File: src/rtl/csr_reg_bank.sv
// -----------------------------------------------------------------------------
// csr_reg_bank
//
// A small control/status register block on a simple strobe/ack bus.
//
// Register map (offset = sys_addr - BASE_ADDR, N = NUM_SCRATCH):
//   0 .. N-1 : SCRATCH    read/write
//   N        : VER_MAJOR  read only
//   N+1      : VER_MINOR  read only
//   N+2      : CTRL       read/write, mirrored on ctrl_out
//   N+3      : STATUS     sticky event bits, write 1 to clear
//   N+4      : IRQ_EN     read/write interrupt mask
// Anything below BASE_ADDR or at offset N+5 and above is an error access.
//
// Build option:
//   CSR_WLOCK_EN  When defined, CTRL[DATA_W-1] is a write lock. Once set,
//                 writes to SCRATCH, CTRL and IRQ_EN are refused with an error
//                 until reset. STATUS clears stay allowed. When undefined,
//                 CTRL[DATA_W-1] is an ordinary register bit.
//
// Ports:
//   clk            rising-edge clock
//   rst_n          asynchronous active-low reset
//   sys_addr       bus address
//   sys_data_in    write data
//   sys_data_out   read data, held between reads
//   sys_read_write 0 = read, 1 = write
//   sys_strobe     level request, held until sys_ack
//   sys_ack        one-cycle completion, one cycle after acceptance
//   sys_err        error flag, valid with sys_ack
//   evt_in         single-cycle event pulses, latched into STATUS
//   ctrl_out       current CTRL register value
//   irq            registered OR of STATUS & IRQ_EN
// -----------------------------------------------------------------------------
module csr_reg_bank #(
  parameter int                ADDR_W      = 8,
  parameter int                DATA_W      = 8,
  parameter int                NUM_SCRATCH = 8,
  parameter logic [ADDR_W-1:0] BASE_ADDR   = 8'h00,
  parameter logic [7:0]        VER_MAJOR   = 8'h02,
  parameter logic [7:0]        VER_MINOR   = 8'h00
) (
  input  logic              clk,
  input  logic              rst_n,
  input  logic [ADDR_W-1:0] sys_addr,
  input  logic [DATA_W-1:0] sys_data_in,
  output logic [DATA_W-1:0] sys_data_out,
  input  logic              sys_read_write,
  input  logic              sys_strobe,
  output logic              sys_ack,
  output logic              sys_err,
  input  logic [DATA_W-1:0] evt_in,
  output logic [DATA_W-1:0] ctrl_out,
  output logic              irq
);

  localparam int          SIDX_W      = (NUM_SCRATCH > 1) ? $clog2(NUM_SCRATCH) : 1;
  localparam logic [31:0] N_L         = 32'(NUM_SCRATCH);
  localparam logic [DATA_W-1:0] VER_MAJ_VAL = DATA_W'(VER_MAJOR);
  localparam logic [DATA_W-1:0] VER_MIN_VAL = DATA_W'(VER_MINOR);

  logic                strobe_prev;
  logic                accept;
  logic                ack_q;
  logic                err_q;

  logic [ADDR_W-1:0]   offset;
  logic [31:0]         offset_w;
  logic                below_base;
  logic                addr_valid;
  logic                hit_scratch;
  logic                hit_ver_major;
  logic                hit_ver_minor;
  logic                hit_ctrl;
  logic                hit_status;
  logic                hit_irq_en;
  logic [SIDX_W-1:0]   scratch_idx;

  logic [DATA_W-1:0]   scratch [NUM_SCRATCH];
  logic [DATA_W-1:0]   ctrl;
  logic [DATA_W-1:0]   status;
  logic [DATA_W-1:0]   irq_en;
  logic [DATA_W-1:0]   read_val;
  logic [DATA_W-1:0]   w1c_mask;

  logic                wr_locked;
  logic                wr_err;
  logic                txn_err;
  logic                wr_ok;

  // Address decode. The subtraction wraps, so addresses below the base are
  // caught by an explicit compare rather than relying on the wrapped offset.
  always_comb begin
    offset        = sys_addr - BASE_ADDR;
    offset_w      = 32'(offset);
    below_base    = (sys_addr < BASE_ADDR);
    addr_valid    = !below_base && (offset_w < (N_L + 32'd5));
    hit_scratch   = !below_base && (offset_w < N_L);
    hit_ver_major = !below_base && (offset_w == N_L);
    hit_ver_minor = !below_base && (offset_w == (N_L + 32'd1));
    hit_ctrl      = !below_base && (offset_w == (N_L + 32'd2));
    hit_status    = !below_base && (offset_w == (N_L + 32'd3));
    hit_irq_en    = !below_base && (offset_w == (N_L + 32'd4));
    scratch_idx   = offset[SIDX_W-1:0];
  end

  // A request is taken only on the rising edge of the strobe level, so a
  // strobe that stays high after its ack cannot start a second transaction.
  assign accept = sys_strobe && !strobe_prev;

`ifdef CSR_WLOCK_EN
  // Lock bit blocks configuration writes; STATUS clears are still allowed.
  assign wr_locked = ctrl[DATA_W-1] && (hit_scratch || hit_ctrl || hit_irq_en);
`else
  assign wr_locked = 1'b0;
`endif

  always_comb begin
    wr_err  = sys_read_write && (hit_ver_major || hit_ver_minor || wr_locked);
    txn_err = !addr_valid || wr_err;
    wr_ok   = accept && sys_read_write && addr_valid && !wr_err;
  end

  // Read data mux; unmapped offsets read as zero.
  always_comb begin
    read_val = '0;
    if (hit_scratch) begin
      read_val = scratch[scratch_idx];
    end else if (hit_ver_major) begin
      read_val = VER_MAJ_VAL;
    end else if (hit_ver_minor) begin
      read_val = VER_MIN_VAL;
    end else if (hit_ctrl) begin
      read_val = ctrl;
    end else if (hit_status) begin
      read_val = status;
    end else if (hit_irq_en) begin
      read_val = irq_en;
    end
  end

  // Bus response. The edge detector resets to "previously high" so a strobe
  // held through reset release must be seen low before it is accepted.
  // Read data is captured at acceptance and then held; errors return zero.
  always_ff @(posedge clk or negedge rst_n) begin
    if (!rst_n) begin
      strobe_prev  <= 1'b1;
      ack_q        <= 1'b0;
      err_q        <= 1'b0;
      sys_data_out <= '0;
    end else begin
      strobe_prev <= sys_strobe;
      ack_q       <= accept;
      if (accept) begin
        err_q <= txn_err;
        if (!addr_valid) begin
          sys_data_out <= '0;
        end else if (!sys_read_write) begin
          sys_data_out <= read_val;
        end
      end
    end
  end

  // The ack is withheld if the requester has already dropped its strobe;
  // a write is committed at acceptance regardless.
  always_comb begin
    sys_ack = ack_q && sys_strobe;
    sys_err = ack_q && sys_strobe && err_q;
  end

  // Scratch registers.
  always_ff @(posedge clk or negedge rst_n) begin
    if (!rst_n) begin
      for (int i = 0; i < NUM_SCRATCH; i++) begin
        scratch[i] <= '0;
      end
    end else if (wr_ok && hit_scratch) begin
      scratch[scratch_idx] <= sys_data_in;
    end
  end

  // CTRL and IRQ_EN.
  always_ff @(posedge clk or negedge rst_n) begin
    if (!rst_n) begin
      ctrl   <= '0;
      irq_en <= '0;
    end else begin
      if (wr_ok && hit_ctrl) begin
        ctrl <= sys_data_in;
      end
      if (wr_ok && hit_irq_en) begin
        irq_en <= sys_data_in;
      end
    end
  end

  // STATUS: clear first, then OR in events, so an event arriving in the same
  // cycle as a clear of that bit leaves it set.
  assign w1c_mask = (wr_ok && hit_status) ? sys_data_in : '0;

  always_ff @(posedge clk or negedge rst_n) begin
    if (!rst_n) begin
      status <= '0;
    end else begin
      status <= (status & ~w1c_mask) | evt_in;
    end
  end

  // Interrupt follows the registered state with one cycle of latency.
  always_ff @(posedge clk or negedge rst_n) begin
    if (!rst_n) begin
      irq <= 1'b0;
    end else begin
      irq <= |(status & irq_en);
    end
  end

  assign ctrl_out = ctrl;

endmodule
File: config.mk
export PLATFORM = asap7
export DESIGN_NAME = csr_reg_bank
export DESIGN_NICKNAME = d
export VERILOG_FILES = /design/src/rtl/csr_reg_bank.sv
export SDC_FILE = /design/constraint.sdc
export NUM_CORES = 1
export LEC_CHECK = 0
export BUFFER_PORTS_ARGS = -buffer_cell BUFx4_ASAP7_75t_R
export CORE_MARGIN = 2.5
export CORE_UTILIZATION = 55
export CORNER = BC
export CTS_CLUSTER_SIZE = 10
export DETAILED_ROUTE_END_ITERATION = 8
export PLACE_DENSITY = 0.87
export SYNTH_ARGS = -nofsm -noshare
export SYNTH_HDL_FRONTEND = slang
export SYNTH_SLANG_ARGS = --single-unit
export TNS_END_PERCENT = 30
File: constraint.sdc
# times in ps, capacitances in fF
create_clock -name clk -period 241 [get_ports clk]
set_clock_uncertainty 15 [all_clocks]
set_input_delay 24.1 -clock clk [delete_from_list [all_inputs] [get_ports clk]]
set_output_delay 24.1 -clock clk [all_outputs]
set_load 2 [all_outputs]
File: asap7_excerpts/config.mk
# Some lines of asap7/config.mk
# The design's config.mk overrides what is set with ?=.
export DONT_USE_CELLS          = *x1p*_ASAP7* *xp*_ASAP7*
export DONT_USE_CELLS          += SDF* ICG*
export PLACE_DENSITY ?= 0.60
export MIN_ROUTING_LAYER       ?= M2
export MIN_CLK_ROUTING_LAYER   ?= M4
export MAX_ROUTING_LAYER       ?= M7
File: asap7_excerpts/tech.lef
# Some lines of asap7/lef/asap7_tech_1x_201209.lef
LAYER M2
  TYPE ROUTING ;
  DIRECTION HORIZONTAL ;
  WIDTH 0.018 ;
  PITCH 0.045 0.036 ;
END M2
LAYER M3
  TYPE ROUTING ;
  DIRECTION VERTICAL ;
  PITCH 0.036 ;
  WIDTH 0.018 ;
END M3
LAYER M4
  TYPE ROUTING ;
  DIRECTION HORIZONTAL ;
  PITCH 0.048 ;
  WIDTH 0.024 ;
END M4
LAYER M5
  TYPE ROUTING ;
  DIRECTION VERTICAL ;
  PITCH 0.048 ;
  WIDTH 0.024 ;
END M5
LAYER M6
  TYPE ROUTING ;
  DIRECTION HORIZONTAL ;
  PITCH 0.064 ;
  WIDTH 0.032 ;
END M6
LAYER M7
  TYPE ROUTING ;
  DIRECTION VERTICAL ;
  PITCH 0.064 ;
  WIDTH 0.032 ;
  TYPE ROUTING ;
  DIRECTION VERTICAL ;
END M7
# Some lines of asap7/lef/asap7sc7p5t_28_R_1x_220121a.lef
SITE asap7sc7p5t
  CLASS CORE ;
  SIZE 0.054 BY 0.270 ;
END asap7sc7p5t
File: asap7_excerpts/setRC.tcl
# Some lines of asap7/setRC.tcl
# kohm/um and fF/um, for estimates until the routed wires are extracted.
set_layer_rc -layer M2 -resistance 4.62311E-02 -capacitance 1.84542E-01
set_layer_rc -layer M3 -resistance 3.63251E-02 -capacitance 1.53955E-01
set_layer_rc -layer M4 -resistance 2.03083E-02 -capacitance 1.89434E-01
set_layer_rc -layer M5 -resistance 1.93005E-02 -capacitance 1.71593E-01
set_layer_rc -layer M6 -resistance 1.18619E-02 -capacitance 1.76146E-01
set_layer_rc -layer M7 -resistance 1.25311E-02 -capacitance 1.47030E-01
set_wire_rc -signal -resistance 3.23151E-02 -capacitance 1.73323E-01
set_wire_rc -clock -resistance 5.13971E-02 -capacitance 1.44549E-01
File: asap7_excerpts/cells.lib
/* An excerpt, not the whole library; the values are those that the flow read. It holds, for a
   selection of cell families, the type with the most instances after synthesis of the first run.
   Some cells of the worst setup path after synthesis of the first run are included. Some of that
   path's arcs have their delay table, with only the index points near the path's slews and loads.
   Where several tables fit an arc's edges, the slowest sets its delay; tables that set no delay on
   this path are left out. Further tables are examples, with their first few index points only. All
   files have the units and conditions of the first. Everything else is left out. */
/* asap7/lib/NLDM/asap7sc7p5t_INVBUF_RVT_FF_nldm_220122.lib.gz */
library (asap7sc7p5t_INVBUF_RVT_FF_nldm_211120) {
  delay_model : table_lookup;
  capacitive_load_unit (1,ff);
  leakage_power_unit : "1pW";
  time_unit : "1ps";
  voltage_unit : "1V";
  nom_temperature : 0;
  nom_voltage : 0.77;
  operating_conditions (PVT_0P77V_0C) {
    process : 1;
    temperature : 0;
    voltage : 0.77;
  }
  lu_table_template (delay_template_7x7_x1) {
    variable_1 : input_net_transition;
    variable_2 : total_output_net_capacitance;
  }
  cell (BUFx12f_ASAP7_75t_R) {
    area : 0.26244;
    pin (Y) {
      direction : output;
      function : "A";
      timing () {
        related_pin : "A";
        timing_sense : positive_unate;
        timing_type : combinational;
        cell_fall (delay_template_7x7_x1) {
          index_1 ("5, 10, 20");
          index_2 ("5.76, 11.52");
          values ( \
            "12.252, 13.9989", \
            "13.8548, 15.603", \
            "16.8647, 18.6264" \
          );
        }
      }
    }
    pin (A) {
      direction : input;
      capacitance : 2.60175;
    }
  }
  cell (BUFx2_ASAP7_75t_R) {
    area : 0.0729;
    leakage_power () {
      value : 86.9786;
    }
    pin (Y) {
      direction : output;
      function : "A";
    }
    pin (A) {
      direction : input;
      capacitance : 0.577042;
    }
  }
  cell (BUFx3_ASAP7_75t_R) {
    area : 0.08748;
    pin (Y) {
      direction : output;
      function : "A";
      timing () {
        related_pin : "A";
        timing_sense : positive_unate;
        timing_type : combinational;
        cell_fall (delay_template_7x7_x1) {
          index_1 ("5, 10, 20");
          index_2 ("2.88, 5.76");
          values ( \
            "13.7857, 16.5021", \
            "15.4008, 18.1104", \
            "18.4813, 21.196" \
          );
        }
      }
    }
    pin (A) {
      direction : input;
      capacitance : 0.693513;
    }
  }
  cell (BUFx6f_ASAP7_75t_R) {
    area : 0.1458;
    pin (Y) {
      direction : output;
      function : "A";
      timing () {
        related_pin : "A";
        timing_sense : positive_unate;
        timing_type : combinational;
        cell_fall (delay_template_7x7_x1) {
          index_1 ("10, 20, 40");
          index_2 ("5.76, 11.52, 23.04");
          values ( \
            "14.9841, 17.745, 22.5971", \
            "18.0847, 20.795, 25.6444", \
            "22.59, 25.426, 30.38" \
          );
        }
      }
    }
    pin (A) {
      direction : input;
      capacitance : 1.33316;
    }
  }
  cell (INVx1_ASAP7_75t_R) {
    area : 0.04374;
    leakage_power () {
      value : 32.6162;
    }
    pin (Y) {
      direction : output;
      function : "!A";
    }
    pin (A) {
      direction : input;
      capacitance : 0.683716;
    }
  }
}
/* asap7/lib/NLDM/asap7sc7p5t_OA_RVT_FF_nldm_211120.lib.gz */
library (asap7sc7p5t_OA_RVT_FF_nldm_211120) {
  lu_table_template (delay_template_7x7_x1) {
    variable_1 : input_net_transition;
    variable_2 : total_output_net_capacitance;
  }
  cell (OA21x2_ASAP7_75t_R) {
    area : 0.10206;
    leakage_power () {
      value : 118.393;
    }
    pin (Y) {
      direction : output;
      function : "(A1 * B) + (A2 * B)";
      timing () {
        related_pin : "B";
        timing_sense : positive_unate;
        timing_type : combinational;
        when : "(A1 * !A2)";
        cell_rise (delay_template_7x7_x1) {
          index_1 ("10, 20, 40");
          index_2 ("1.44, 2.88, 5.76");
          values ( \
            "17.1387, 19.688, 24.067", \
            "18.9316, 21.4773, 25.8598", \
            "21.713, 24.3251, 28.7729" \
          );
        }
      }
    }
    pin (A1) {
      direction : input;
      capacitance : 0.618357;
    }
    pin (A2) {
      direction : input;
      capacitance : 0.64849;
    }
    pin (B) {
      direction : input;
      capacitance : 0.636321;
    }
  }
}
/* asap7/lib/NLDM/asap7sc7p5t_SIMPLE_RVT_FF_nldm_211120.lib.gz */
library (asap7sc7p5t_SIMPLE_RVT_FF_nldm_250407) {
  lu_table_template (delay_template_7x7) {
    variable_1 : input_net_transition;
    variable_2 : total_output_net_capacitance;
  }
  power_lut_template (power_template_7x7) {
    variable_1 : input_transition_time;
    variable_2 : total_output_net_capacitance;
  }
  cell (NAND2x1_ASAP7_75t_R) {
    area : 0.08748;
    cell_leakage_power : 73.0228;
    leakage_power () {
      value : 73.0228;
    }
    pin (Y) {
      direction : output;
      function : "(!A) + (!B)";
      timing () {
        related_pin : "B";
        timing_sense : negative_unate;
        timing_type : combinational;
        cell_rise (delay_template_7x7) {
          index_1 ("5, 10, 20");
          index_2 ("0.72, 1.44, 2.88");
          values ( \
            "6.22961, 8.31209, 12.2772", \
            "7.80387, 9.91639, 13.8902", \
            "10.0462, 12.84, 17.2648" \
          );
        }
      }
      internal_power () {
        related_pin : "B";
        rise_power (power_template_7x7) {
          index_1 ("5, 10");
          index_2 ("0.72, 1.44");
          values ( \
            "0.258992, 0.283162", \
            "0.236216, 0.257186" \
          );
        }
      }
    }
    pin (A) {
      direction : input;
      capacitance : 1.07898;
    }
    pin (B) {
      direction : input;
      capacitance : 1.08055;
    }
  }
  cell (OR3x1_ASAP7_75t_R) {
    area : 0.08748;
    pin (Y) {
      direction : output;
      function : "(A) + (B) + (C)";
      timing () {
        related_pin : "C";
        timing_sense : positive_unate;
        timing_type : combinational;
        cell_fall (delay_template_7x7) {
          index_1 ("10, 20");
          index_2 ("1.44, 2.88, 5.76");
          values ( \
            "23.1986, 27.4568, 34.8433", \
            "24.8895, 29.1497, 36.5426" \
          );
        }
      }
    }
    pin (A) {
      direction : input;
      capacitance : 0.653695;
    }
    pin (B) {
      direction : input;
      capacitance : 0.613187;
    }
    pin (C) {
      direction : input;
      capacitance : 0.646268;
    }
  }
  cell (OR4x1_ASAP7_75t_R) {
    area : 0.10206;
    pin (Y) {
      direction : output;
      function : "(A) + (B) + (C) + (D)";
      timing () {
        related_pin : "D";
        timing_sense : positive_unate;
        timing_type : combinational;
        cell_fall (delay_template_7x7) {
          index_1 ("5, 10, 20");
          index_2 ("0.72, 1.44, 2.88");
          values ( \
            "25.4774, 28.3551, 33.0621", \
            "26.2724, 29.148, 33.85", \
            "27.7786, 30.6621, 35.3639" \
          );
        }
      }
    }
    pin (A) {
      direction : input;
      capacitance : 0.65693;
    }
    pin (B) {
      direction : input;
      capacitance : 0.613645;
    }
    pin (C) {
      direction : input;
      capacitance : 0.612334;
    }
    pin (D) {
      direction : input;
      capacitance : 0.630443;
    }
  }
}
/* asap7/lib/NLDM/asap7sc7p5t_SEQ_RVT_FF_nldm_220123.lib */
library (asap7sc7p5t_SEQ_RVT_FF_nldm_220123) {
  power_lut_template (passive_power_template_7x1) {
    variable_1 : input_transition_time;
  }
  cell (DFFASRHQNx1_ASAP7_75t_R) {
    area : 0.37908;
    leakage_power () {
      value : 190.671;
    }
    pin (QN) {
      direction : output;
      function : "IQN";
    }
    pin (CLK) {
      direction : input;
      capacitance : 0.503152;
      internal_power () {
        when : "(!D * !RESETN * !SETN * !QN)";
        rise_power (passive_power_template_7x1) {
          index_1 ("5, 10");
          values ( \
            "0.3345, 0.32966" \
          );
        }
      }
    }
    pin (D) {
      direction : input;
      capacitance : 0.623429;
    }
    pin (RESETN) {
      direction : input;
      capacitance : 0.802909;
    }
    pin (SETN) {
      direction : input;
      capacitance : 1.16446;
    }
    ff (IQN,IQNN) {
      clear : "!SETN";
      clocked_on : "CLK";
      next_state : "!D";
      preset : "!RESETN";
    }
  }
}
# The excerpt's cells in the synthesized netlist of the first run
# synth_cells_by_type
cell,n,total_area_um2
NAND2x1,133,11.635
DFFASRHQNx1,100,37.908
OA21x2,88,8.981
INVx1,26,1.137
BUFx2,23,1.677
BUFx3,14,1.225
OR4x1,12,1.225
OR3x1,9,0.787
BUFx6f,4,0.583
BUFx12f,3,0.787
types not in the excerpt (17),98,11.504
total,510,77.449

# Cell delays on the worst setup path before layout of the first run
# OpenSTA, ideal clock, no wires.
# synth_path_start
kind,input -> register
input_arrival_ps,24.1
# synth_path_arcs
cell,arc,edge_in_out,input_slew_ps,load_fF,arc_delay_ps
OR4x1,D to Y,fall to fall,0.0,0.69,24.6
BUFx3,A to Y,fall to fall,9.8,5.17,17.5
OR3x1,C to Y,fall to fall,11.8,2.46,26.5
OR4x1,D to Y,fall to fall,17.3,1.33,29.8
BUFx6f,A to Y,fall to fall,13.8,9.08,17.7
BUFx12f,A to Y,fall to fall,11.2,7.35,14.7
NAND2x1,B to Y,fall to rise,7.3,0.64,6.7
OA21x2,B to Y,rise to rise,12.9,0.62,16.2
# synth_path_end
arrival_ps,177.9
required_ps,211.3
slack_ps,33.4

==> metrics.md, run 1 <==
| Metric | Value |
|---|---|
| Number of synthesized register bits | 100 |
| Sequential share of power | 50.3% |
| Arrival time at the worst endpoint | 233 ps |
| Global-route congestion overflow total | 0 |
| Clock transition at path regs | 20 ps |
| Number of search-and-repair iterations in the first detailed-routing pass | 4 |
| Number of hold violations in the final report | 0 |
| Synthesized area per cell | 0.152 um2 |
| Number of vias per cell | 7.36 |
| Slew of the pin with the lowest slew margin | 87.2 ps |
| Type of the worst min-delay path | primary input to register |
| Fill cells | 629 |
| Run status | finished, final reports clean |
| Post-synthesis to final-layout area growth | 19.1% |
| Wire length of the first global-routing pass | 2850 um |
| Count of distinct cell types in the synthesized netlist | 27 |
| P_leak | 56.2 nW |
| DIE HEIGHT | 16.9 um |
| Final setup violating endpoints | 0 |
| Net Sw Frac | 28.9% |
| FFs w/ async S/R, synth | 100% |
| Maximum number of pins on one net before global-route repair | 50 |
| Post-route DRC violation count | 0 |
| Final HPWL DP | 1250 um |
| Top cells by area in the synthesized netlist | DFFASRHQNx1_ASAP7_75t_R (49%), NAND2x1_ASAP7_75t_R (15%), OA21x2_ASAP7_75t_R (12%) |
| Critical path data required time | 263 ps |
| Clock H-tree levels | 3 |
| Synth Instances | 510 |
| Primary FF master, synth | DFFASRHQNx1_ASAP7_75t_R |
| Cell with the most instances after synthesis | NAND2x1_ASAP7_75t_R |
| Final routed wirelength across all metal layers | 1860 um |
| Switching component of the power | 0.325 mW |
| Post-synthesis cell type with the largest combined area | DFFASRHQNx1_ASAP7_75t_R |
| Ratio of total power to cell area | 12200 nW/um2 |
| Clock sink count | 100 |
| Routed length per instance | 2.38 um |
| Int Power | 0.800 mW |
| Count of input and output buffers | 46 |
| Die Width | 16.9 um |
| Logic gate share of total power | 16.3% |
| Final critical path time including I/O delays and setup | 211 ps |
| Final Power | 1.13 mW |
| Routability cong. | 0.596 |
| Initial standard-cell utilization of the core | 56.4% |
| Core ar. | 137 um2 |
| Warning count from the yosys run | 1 |
| Maximum capacitance violations | 0 |
| Number of gates given a new drive strength after cts | 0 |
| Final-report max-slew violation count | 0 |
| Detailed router's first-iteration violation count | 156 |
| Library cell used as clock root buffer | BUFx4_ASAP7_75t_R |
| Critical path start-end classification | register to register |
| Number of clock buffers inserted by TritonCTS | 9 |
| Die Area | 284 um2 |
| Sequential fraction of the synthesis area | 48.9% |
| Crit start category | register |
| Setup total negative slack | 0 ps |
| Count of pins on the block boundary | 47 |
| Most numerous cell types in the synthesized netlist | NAND2x1_ASAP7_75t_R (133), DFFASRHQNx1_ASAP7_75t_R (100), OA21x2_ASAP7_75t_R (88) |
| Final critical-path share of the clock period | 87.5% |
| Relative contribution of the clock network to total power | 33.4% |
| Source-to-sink clock delay at the later pin of the worst-skew pair | 51 ps |
| RSZ-0062 raised after global routing | no |
| Antenna viol nets, final | 0 |
| Maximum count of clock buffers along a single path | 2 |
| Peak clock frequency supported by timing | 4.74 GHz |
| Netlist Area Pre-Place | 77.4 um2 |
| Overall via count from detail_route | 5766 |
| Worst vdd rail ir drop | 0.00515 V |
| Fraction of final layout cells sized beyond drive strength 1 | 38.3% |
| Number of core rows | 43 |
| Overall track demand over capacity in global routing | 7.96% |
| Fraction of synthesized cell area taken by the top area cell type | 48.9% |
| Maximum fanout along the worst path | 15 |
| Total number of nets in the final design | 720 |
| Antenna Diode Count | 0 |
| Worst setup EP type | register |
| Max transition margin | 72.7% |
| CTS tree | built |
| R2R Setup Slk | 30 ps |
| Vias in the first global route | 5221 |
through the flow:
step | instance area (um2) | std cells | hold WS [ps] | util [%] | setup WS, ps
after detailed placement | 86.8 | 717 | 17.2 | 63.2 | 14.0
after floorplan | 81.8 | 609 | -16.7 | - | 33.4
after global placement | 86.8 | 717 | 17.5 | 63.2 | 18.6
after CTS | 92.2 | 782 | 1.35 | 67.1 | 33.1
final | 92.2 | 783 | 2.47 | 67.2 | 30.1
after global routing | 92.2 | 783 | 0.478 | 67.2 | 27.0
power groups by stage:
stage	clock, mW	sequential (mW)	combinational (mW)
finish	0.375	0.566	0.184
global route	0.391	0.566	0.191
CTS	0.374	0.566	0.181
detailed placement	0	0.583	0.166
global placement	0	0.583	0.164
floorplan	0	0.581	0.108
cell families (layout without fill, tap and decap cells):
family | after synthesis | in the layout | share of synthesized area, %
compound gates | 153 | 153 | 22.6
buf+inv | 70 | 158 | 6.98
flops | 100 | 100 | 48.9
other cells | 1 | 100 | 0.0565
simple gates | 186 | 186 | 21.5
registers in the layout, indices dropped and copies added (netlist names):
register      flops
err_q             1
scratch          64
irq_en            8
irq               1
status            8
sys_data_out      8
strobe_prev       1
ack_q             1
ctrl_out          8
critical path: stages, from the launching register on:
cell and delay (ps):
DFFASRHQNx1_ASAP7_75t_R 51, NAND3x1_ASAP7_75t_R 15, OR3x1_ASAP7_75t_R 30, OR4x1_ASAP7_75t_R 35, BUFx6f_ASAP7_75t_R 22, NAND2x1_ASAP7_75t_R 10, OA21x2_ASAP7_75t_R 17
final timing paths:
path / from / endpoint / depth (start not counted)
setup / recovery: strobe_prev / scratch[31] / 6
hold / removal: sys_strobe / strobe_prev / 4
setup reg to reg: strobe_prev / scratch[31] / 6
hold reg to reg: sys_data_out[4] / sys_data_out[4] / 1
max in group asynchronous: rst_n / strobe_prev / 5
min in group asynchronous: rst_n / scratch[33] / 5
routing by layer:
metal / up-vias / GRT usage [%] / routed length (um)
M7: - / 0 / 0
M6: 0 / 0 / 0
M5: 0 / 1.75 / 53
M4: 46 / 3.75 / 313
M3: 537 / 16.7 / 953
M2: 3189 / 16.5 / 543
M1: 1994 / - / -
timing repair:
item	4_1_cts	5_1_grt
hold buffers	49	1
hold endpoints to repair	121	2
setup endpoints to repair	0	0
setup buffers	0	0
cells in the final DEF (no fill, tap or decap), types with 3 or more instances in the layout:
cell type and n:
OR3x1_ASAP7_75t_R 9, BUFx6f_ASAP7_75t_R 6, AOI21x1_ASAP7_75t_R 16, INVx1_ASAP7_75t_R 26, BUFx2_ASAP7_75t_R 53, AOI22x1_ASAP7_75t_R 8, AO21x1_ASAP7_75t_R 4, OR2x2_ASAP7_75t_R 12
OAI21x1_ASAP7_75t_R 9, NOR2x1_ASAP7_75t_R 3, DFFASRHQNx1_ASAP7_75t_R 100, BUFx3_ASAP7_75t_R 14, AND2x2_ASAP7_75t_R 11, OA222x2_ASAP7_75t_R 3, AO33x2_ASAP7_75t_R 16, BUFx4_ASAP7_75t_R 55
TIEHIx1_ASAP7_75t_R 100, OAI22x1_ASAP7_75t_R 4, AND3x1_ASAP7_75t_R 3, OA211x2_ASAP7_75t_R 4, OR4x1_ASAP7_75t_R 12, NAND2x1_ASAP7_75t_R 133, OA21x2_ASAP7_75t_R 88
layout make-up:
type	instances	area, um2	share of cell area (%)
clock buffers	14	1.60	1.74
clock inverters	2	0.190	0.205
inverters	26	1.14	1.23
multi-input cells	339	34.1	37.0
flip-flops and latches	100	37.9	41.1
well taps	86	2.51	2.72
tie cells	100	4.37	4.74
repair buffers	116	10.4	11.3
No activity file was read; power rests on OpenSTA's default activity.
==> run 2: changes to the inputs <==
--- a/config.mk
+++ b/config.mk
@@ -5,7 +5,7 @@
 export SDC_FILE = /design/constraint.sdc
 export NUM_CORES = 1
 export LEC_CHECK = 0
-export BUFFER_PORTS_ARGS = -buffer_cell BUFx4_ASAP7_75t_R
+export BUFFER_PORTS_ARGS = -buffer_cell BUFx2_ASAP7_75t_R
 export CORE_MARGIN = 2.5
 export CORE_UTILIZATION = 55
 export CORNER = BC
==> run 2 against run 1 <==
  * Sequential power barely moved
  * Sequential share of layout area rose by 0.55 points
  * Non-clock buffer count rose by 3
  * Clock power decreased by 3%
  * Worst hold slack got worse by 0.54 ps
  * Combinational power down 6%
  * Die area unchanged
  * Setup slack better by 3.3 ps
  * Global-route usage decreased by 0.27 points
  * Sequential cell count unchanged
  * Final area decreased by 1.3%
  * Maximum frequency is 1.6% higher
==> metrics.md, run 2 (synthesis results as in run 1) <==
| Metric | Value |
|---|---|
| Slew of the pin with the lowest slew margin | 134 ps (+47.0 ps) |
| Final HPWL DP | 1230 um (-1.8%) |
| Clock transition at path regs | 24 ps (+4 ps) |
| Number of setup buffers added after CTS | 0 (unchanged) |
| Critical Path Max Stage Delay | 50 ps (about the same) |
| CTS tree | built |
| Wire length of the first global-routing pass | 2790 um (-2.2%) |
| Max reg flops | 64 (unchanged) |
| Post-route DRC violation count | 0 (unchanged) |
| P_leak | 54.0 nW (-3.9%) |
| Net Sw Frac | 30.3% (+1.4 points) |
| Source-to-sink clock delay at the later pin of the worst-skew pair | 51 ps (about the same) |
| Initial standard-cell utilization of the core | 56.4% (unchanged) |
| Count of pins on the block boundary | 47 (unchanged) |
| Vias in the first global route | 5153 (-1.3%) |
| Number of gates given a new drive strength after cts | 0 (unchanged) |
| Final setup violating endpoints | 0 (unchanged) |
| Post-synthesis to final-layout area growth | 17.5% |
| DRT M2 WL | 559 um (+2.9%) |
| Core ar. | 137 um2 (unchanged) |
| Most flops, register | scratch |
| Ratio of total power to cell area | 12100 nW/um2 (-0.73%) |
| Final critical-path share of the clock period | 86.2% (-1.4 points) |
| Maximum fanout along the worst path | 16 (+1) |
| Logic gate share of total power | 15.7% (-0.6 points) |
| Relative contribution of the clock network to total power | 32.9% (-0.5 points) |
| Overall track demand over capacity in global routing | 7.69% (-0.27 points) |
| Count of input and output buffers | 46 (unchanged) |
| Most used cells in the layout excluding fill and tap cells | NAND2x1_ASAP7_75t_R (133), DFFASRHQNx1_ASAP7_75t_R (100), TIEHIx1_ASAP7_75t_R (100) |
| Number of vias per cell | 7.34 (-0.35%) |
| Peak clock frequency supported by timing | 4.82 GHz (+1.6%) |
| Slowest cell on the critical path | DFFASRHQNx1_ASAP7_75t_R |
| Sequential share of power | 51.4% (+1.1 points) |
| Final-report max-slew violation count | 0 (unchanged) |
| Switching component of the power | 0.334 mW (+2.7%) |
| Maximum capacitance violations | 0 (unchanged) |
| Run status | finished, final reports clean |
| Library cell used as clock root buffer | BUFx4_ASAP7_75t_R |
| Critical-path cell list | NAND3x1 -> OR3x1 -> OR4x1 -> BUFx3 -> NAND2x1 -> OA21x2 |
| Antenna Diode Count | 0 (unchanged) |
| Clock sink count | 100 (unchanged) |
| Critical path data required time | 264 ps (about the same) |
| Setup total negative slack | 0 ps (unchanged) |
| Int Power | 0.768 mW (-4.0%) |
| Worst path buffer plus inverter count | 1 (unchanged) |
| Non-filler cells, final | 786 (+0.38%) |
| Die Width | 16.9 um (unchanged) |
| Number of search-and-repair iterations in the first detailed-routing pass | 4 (unchanged) |
| Arrival time at the worst endpoint | 231 ps (-2 ps) |
| Type of the worst min-delay path | primary input to register |
| Worst vdd rail ir drop | 0.00589 V (+14%) |
| Final critical path time including I/O delays and setup | 208 ps (-3.28 ps) |
| RSZ-0062 raised after global routing | no |
| Number of clock buffers inserted by TritonCTS | 9 (unchanged) |
| Detailed router's first-iteration violation count | 109 (-30%) |
| Number of core rows | 43 (unchanged) |
| Overall via count from detail_route | 5768 (+0.035%) |
| M4 WL | 293 um (-6.4%) |
| Number of hold violations in the final report | 0 (unchanged) |
| Global-route congestion overflow total | 0 (unchanged) |
| Number of instances in the placed design | 718 (+0.14%) |
| CP delay by family, top | simple AND/OR/NAND/NOR gates |
| Die Area | 284 um2 (unchanged) |
| Routed length per instance | 2.29 um (-3.6%) |
| DIE HEIGHT | 16.9 um (unchanged) |
| Max transition margin | 58.1% (-15 points) |
| Critical path start-end classification | register to register |
| Commonest non-fill, non-tap cell in the layout | NAND2x1_ASAP7_75t_R |
| M3 routed wirelength | 906 um (-4.9%) |
| Routability cong. | 0.572 (-4.1%) |
| Final routed wirelength across all metal layers | 1800 um (-3.3%) |
| Crit start category | register |
| Worst setup EP type | register |
| Total number of nets in the final design | 723 (+0.42%) |
| Clock H-tree levels | 3 (unchanged) |
| Maximum count of clock buffers along a single path | 2 (unchanged) |
| Antenna viol nets, final | 0 (unchanged) |
| Fraction of final layout cells sized beyond drive strength 1 | 38.6% (+0.26 points) |
| Maximum number of pins on one net before global-route repair | 72 (+44%) |
[run 2: cell count changes in the layout (fill, tap and decap cells not counted), sizes merged]
cell  previous run  this run
INV             28        30
BUF            130       131
[run 2: cell type report]
cell class / instances / area, um2
Clock buffer: 12 / 1.34
Tie cell: 100 / 4.37
Clock inverter: 4 / 0.394
Fill cell: 614 / 46.3
Multi-Input combinational cell: 339 / 34.1
Sequential cell: 100 / 37.9
Tap cell: 86 / 2.51
Inverter: 26 / 1.14
Timing Repair Buffer: 119 / 9.27
[run 2: timing repair]
| item | in CTS | in global routing |
|---|---|---|
| hold buffers | 51 | 1 |
| endpoints found under the setup margin | 0 | 0 |
| hold endpoints to repair | 191 | 2 |
[run 2: power groups by stage]
stage / Combinational [mW] / Sequential (mW) / Clock [mW]
finish: 0.173 / 0.566 / 0.363
global route: 0.180 / 0.567 / 0.379
CTS: 0.170 / 0.566 / 0.360
detailed placement: 0.155 / 0.583 / 0
global placement: 0.154 / 0.583 / 0
floorplan: 0.108 / 0.581 / 0
[run 2: final timing paths]
path	start	end	slack [ps]	cells after the start
setup / recovery	strobe_prev	scratch[54]	33	6
hold / removal	sys_data_in[2]	status[2]	2	5
setup reg to reg	strobe_prev	scratch[54]	33	6
hold reg to reg	sys_data_out[5]	sys_data_out[5]	25	1
max in group asynchronous	rst_n	strobe_prev	150	5
min in group asynchronous	rst_n	scratch[1]	8	5
[run 2: per-layer routing]
metal	vias to the layer above	share of wire [%]	global-route usage, %
M1	2000	-	-
M2	3188	31	16.2
M3	543	50	16.0
M4	37	16	3.36
M5	0	2.4	1.81
M6	0	0	0
M7	-	0	0
[run 2: worst min-delay path, cell delays in order]
cell	delay [ps]
BUFx2_ASAP7_75t_R	10
BUFx2_ASAP7_75t_R	13
AOI21x1_ASAP7_75t_R	7
OR2x2_ASAP7_75t_R	16
BUFx2_ASAP7_75t_R	12
[run 2: metrics by stage]
step                      utilization [%]  power, mW  hold WS, ps  cell area, um2  setup WS, ps
after floorplan                         -      0.689        -16.7            81.8          33.4
after global placement               62.3      0.737         15.8            85.5          21.8
after detailed placement             62.3      0.738         16.3            85.5          18.5
after CTS                            66.2       1.10       0.0959            91.0          35.4
after global routing                 66.3       1.13        0.565            91.0          27.8
final                                66.3       1.10         1.93            91.0          33.4
==> run 3: changes to the inputs <==
--- a/config.mk
+++ b/config.mk
@@ -5,13 +5,14 @@
 export SDC_FILE = /design/constraint.sdc
 export NUM_CORES = 1
 export LEC_CHECK = 0
+export ABC_AREA = 1
 export BUFFER_PORTS_ARGS = -buffer_cell BUFx2_ASAP7_75t_R
 export CORE_MARGIN = 2.5
 export CORE_UTILIZATION = 55
 export CORNER = BC
 export CTS_CLUSTER_SIZE = 10
 export DETAILED_ROUTE_END_ITERATION = 8
-export PLACE_DENSITY = 0.87
+export PLACE_DENSITY = 0.71
 export SYNTH_ARGS = -nofsm -noshare
 export SYNTH_HDL_FRONTEND = slang
 export SYNTH_SLANG_ARGS = --single-unit
==> run 3 against run 2 <==
  * Final cell count grew 15%
  * Combinational power about the same
  * Sequential share of layout area decreased by 5.5 points
  * Die area increased by 11%
  * First-iteration DRC count is 27% higher
  * Count of clock-buffer cells in the layout grew 1
  * Critical endpoint is now scratch[35]
==> metrics.md, run 3 <==
| Metric | Value |
|---|---|
| Run status | finished, final reports clean |
| Sequential share of power | 41.5% (-9.9 points) |
| Maximum fanout along the worst path | 16 (unchanged) |
| Final-report max-slew violation count | 0 (unchanged) |
| P_leak | 53.7 nW (-0.71%) |
| Maximum count of clock buffers along a single path | 2 (unchanged) |
| Total number of nets in the final design | 837 (+16%) |
| RSZ-0062 raised after global routing | no |
| Maximum number of pins on one net before global-route repair | 38 (-47%) |
| Source-to-sink clock delay at the later pin of the worst-skew pair | 51 ps (about the same) |
| Number of vias per cell | 6.70 (-8.7%) |
| Highest routed metal layer | M5 |
| Number of synthesized register bits | 100 (unchanged) |
| Clock sink count | 100 (unchanged) |
| Top cells by area in the synthesized netlist | DFFASRHQNx1_ASAP7_75t_R (42%), OAI21x1_ASAP7_75t_R (14%), NAND2x2_ASAP7_75t_R (5.9%) |
| Worst setup EP type | register |
| Critical path data required time | 270 ps (+6 ps) |
| Slew of the pin with the lowest slew margin | 103 ps (-31.5 ps) |
| Final critical-path share of the clock period | 86.7% (+0.51 points) |
| Ratio of total power to cell area | 9190 nW/um2 (-24%) |
| Setup total negative slack | 0 ps (unchanged) |
| Int Power | 0.626 mW (-18%) |
| Warning count from the yosys run | 1 (unchanged) |
| Reg2Reg Launch Point | strobe_prev |
| Count of pins on the block boundary | 47 (unchanged) |
| Critical path start-end classification | register to register |
| Max reg flops | 64 (unchanged) |
| Worst vdd rail ir drop | 0.00340 V (-42%) |
| Maximum capacitance violations | 0 (unchanged) |
| Fill cells | 835 (+36%) |
| Count of distinct cell types in the synthesized netlist | 27 (unchanged) |
| Vias in the first global route | 5795 (+12%) |
| Switching component of the power | 0.338 mW (+1.2%) |
| Sequential Area | 37.9 um2 (unchanged) |
| Timing startpoint of the critical path | strobe_prev |
| Commonest non-fill, non-tap cell in the layout | INVx1_ASAP7_75t_R |
| Die Area | 315 um2 (+11%) |
| Routed length per instance | 2.08 um (-9.4%) |
| Number of hold violations in the final report | 0 (unchanged) |
| Post-synthesis cell type with the largest combined area | DFFASRHQNx1_ASAP7_75t_R |
| Routability cong. | 0.559 (-2.1%) |
| Global-route congestion overflow total | 0 (unchanged) |
| Number of clock buffers inserted by TritonCTS | 9 (unchanged) |
| Clock H-tree levels | 3 (unchanged) |
| Synth Instances | 602 (+18%) |
| Clock transition at path regs | 21 ps (-3 ps) |
| Logic gate share of total power | 18.2% (+2.5 points) |
| Library cell used as clock root buffer | BUFx4_ASAP7_75t_R |
| Antenna viol nets, final | 0 (unchanged) |
| Net Sw Frac | 35.1% (+4.7 points) |
| Arrival time at the worst endpoint | 238 ps (+7 ps) |
| Wire length of the first global-routing pass | 3050 um (+9.5%) |
| Synthesized area per cell | 0.149 um2 (-2.1%) |
| Most used cells in the layout excluding fill and tap cells | INVx1_ASAP7_75t_R (106), OAI21x1_ASAP7_75t_R (105), BUFx2_ASAP7_75t_R (104) |
| CTS tree | built |
| Relative contribution of the clock network to total power | 40.3% (+7.4 points) |
| Core ar. | 158 um2 (+15%) |
| Fraction of final layout cells sized beyond drive strength 1 | 25.1% (-13 points) |
| M4 WL | 154 um (-47%) |
| Number of core rows | 46 (+7.0%) |
| Netlist Area Pre-Place | 89.5 um2 (+16%) |
| Detailed router's first-iteration violation count | 138 (+27%) |
| Most flops, register | scratch |
| Overall track demand over capacity in global routing | 7.39% (-0.30 points) |
| Cell with the most instances after synthesis | INVx1_ASAP7_75t_R |
| Sequential fraction of the synthesis area | 42.3% (-6.6 points) |
| Number of buffers added to fix hold violations after cts | 57 (+12%) |
| Number of gates given a new drive strength after cts | 0 (unchanged) |
| FFs w/ async S/R, synth | 100% (unchanged) |
| Post-synthesis to final-layout area growth | 17.3% |
| DIE HEIGHT | 17.8 um (+5.3%) |
| Antenna Diode Count | 0 (unchanged) |
| Overall via count from detail_route | 6065 (+5.1%) |
| Final critical path time including I/O delays and setup | 209 ps (+1.24 ps) |
| Final setup violating endpoints | 0 (unchanged) |
| Peak clock frequency supported by timing | 4.79 GHz (-0.59%) |
| Number of search-and-repair iterations in the first detailed-routing pass | 4 (unchanged) |
| DRT M2 WL | 715 um (+28%) |
| Area of the multi-input gates | 42.7 um2 (+25%) |
| Crit start category | register |
| Primary FF master, synth | DFFASRHQNx1_ASAP7_75t_R |
| Post-place setup slack | 11.5 ps (-6.97 ps) |
| Final HPWL DP | 1440 um (+17%) |
| Post-route DRC violation count | 0 (unchanged) |
| Fraction of synthesized cell area taken by the top area cell type | 42.3% (-6.6 points) |
| Type of the worst min-delay path | primary input to asynchronous set/reset pin |
| M3 routed wirelength | 945 um (+4.3%) |
| Number of setup buffers added after CTS | 0 (unchanged) |
| Most numerous cell types in the synthesized netlist | INVx1_ASAP7_75t_R (106), OAI21x1_ASAP7_75t_R (105), DFFASRHQNx1_ASAP7_75t_R (100) |
| Die Width | 17.8 um (+5.3%) |
| Max transition margin | 67.9% (+9.9 points) |
| Count of input and output buffers | 46 (unchanged) |
| Final routed wirelength across all metal layers | 1880 um (+4.3%) |
| Final setup slack of the worst path | 32.1 ps (-1.24 ps) |
| Initial standard-cell utilization of the core | 56.8% (+0.39 points) |
==> run 3: cell types whose count changed after synthesis, sizes merged, moves of 23 or more <==
cell / delta
INV: +84
NAND2: -45
NAND3: +25
NOR2: +28
OA21: -88
OAI21: +96
OAI22: +23
==> run 3: worst max-delay path, stage by stage (launching register included) <==
cell and delay (ps):
DFFASRHQNx1_ASAP7_75t_R 45, AND3x1_ASAP7_75t_R 26, AND3x1_ASAP7_75t_R 29, BUFx3_ASAP7_75t_R 23, NAND2x2_ASAP7_75t_R 8, BUFx6f_ASAP7_75t_R 17, NAND2x1_ASAP7_75t_R 18, OAI21x1_ASAP7_75t_R 10
==> run 3: kinds of logic after synthesis <==
| kind of cell | share of synthesized area, % |
|---|---|
| AO/OA/AOI/OAI | 25.4 |
| AND/OR/NAND/NOR | 22.2 |
| buffers and inverters | 9.93 |
| flip-flops | 42.3 |
| other | 0.0489 |
==> run 3: metrics by stage <==
step	power, mW	instances	utilization, %	hold WS [ps]	area, um2
floorplan	0.525	701	-	-16.7	93.9
global placement	0.570	833	62.8	13.9	99.0
detailed placement	0.571	833	62.8	14.1	99.0
CTS	0.967	905	66.6	0.296	105
global route	0.993	905	66.6	1.22	105
finish	0.964	905	66.6	1.74	105
==> run 3: metal layers <==
metal,global-route usage (%),up-vias
M4,1.24,49
M3,15.3,310
M6,0,0
M1,-,2261
M7,0,-
M5,2.27,0
M2,17.0,3445
==> run 3: layout make-up <==
cell class	count	share of cell area, %
tap	92	2.56
tie	100	4.17
sequential	100	36.1
multi-input combinational	354	40.7
clock inverter	2	0.181
inverter	110	4.65
timing repair buffer	134	10.1
clock buffer	13	1.56
==> run 3: final timing paths <==
check	slack, ps	end	depth (start not counted)
worst max-delay path	32	scratch[35]	7
worst min-delay path	2	scratch[40]	4
worst max register to register	32	scratch[35]	7
worst min register to register	24	err_q	1
max in group asynchronous	172	strobe_prev	4
min in group clk	3	status[5]	6
==> run 3: power by group through the flow <==
stage	sequential [mW]	combinational, mW	clock, mW
global placement	0.413	0.157	0
CTS	0.400	0.176	0.391
detailed placement	0.413	0.158	0
floorplan	0.413	0.112	0
global route	0.400	0.185	0.407
finish	0.400	0.176	0.388
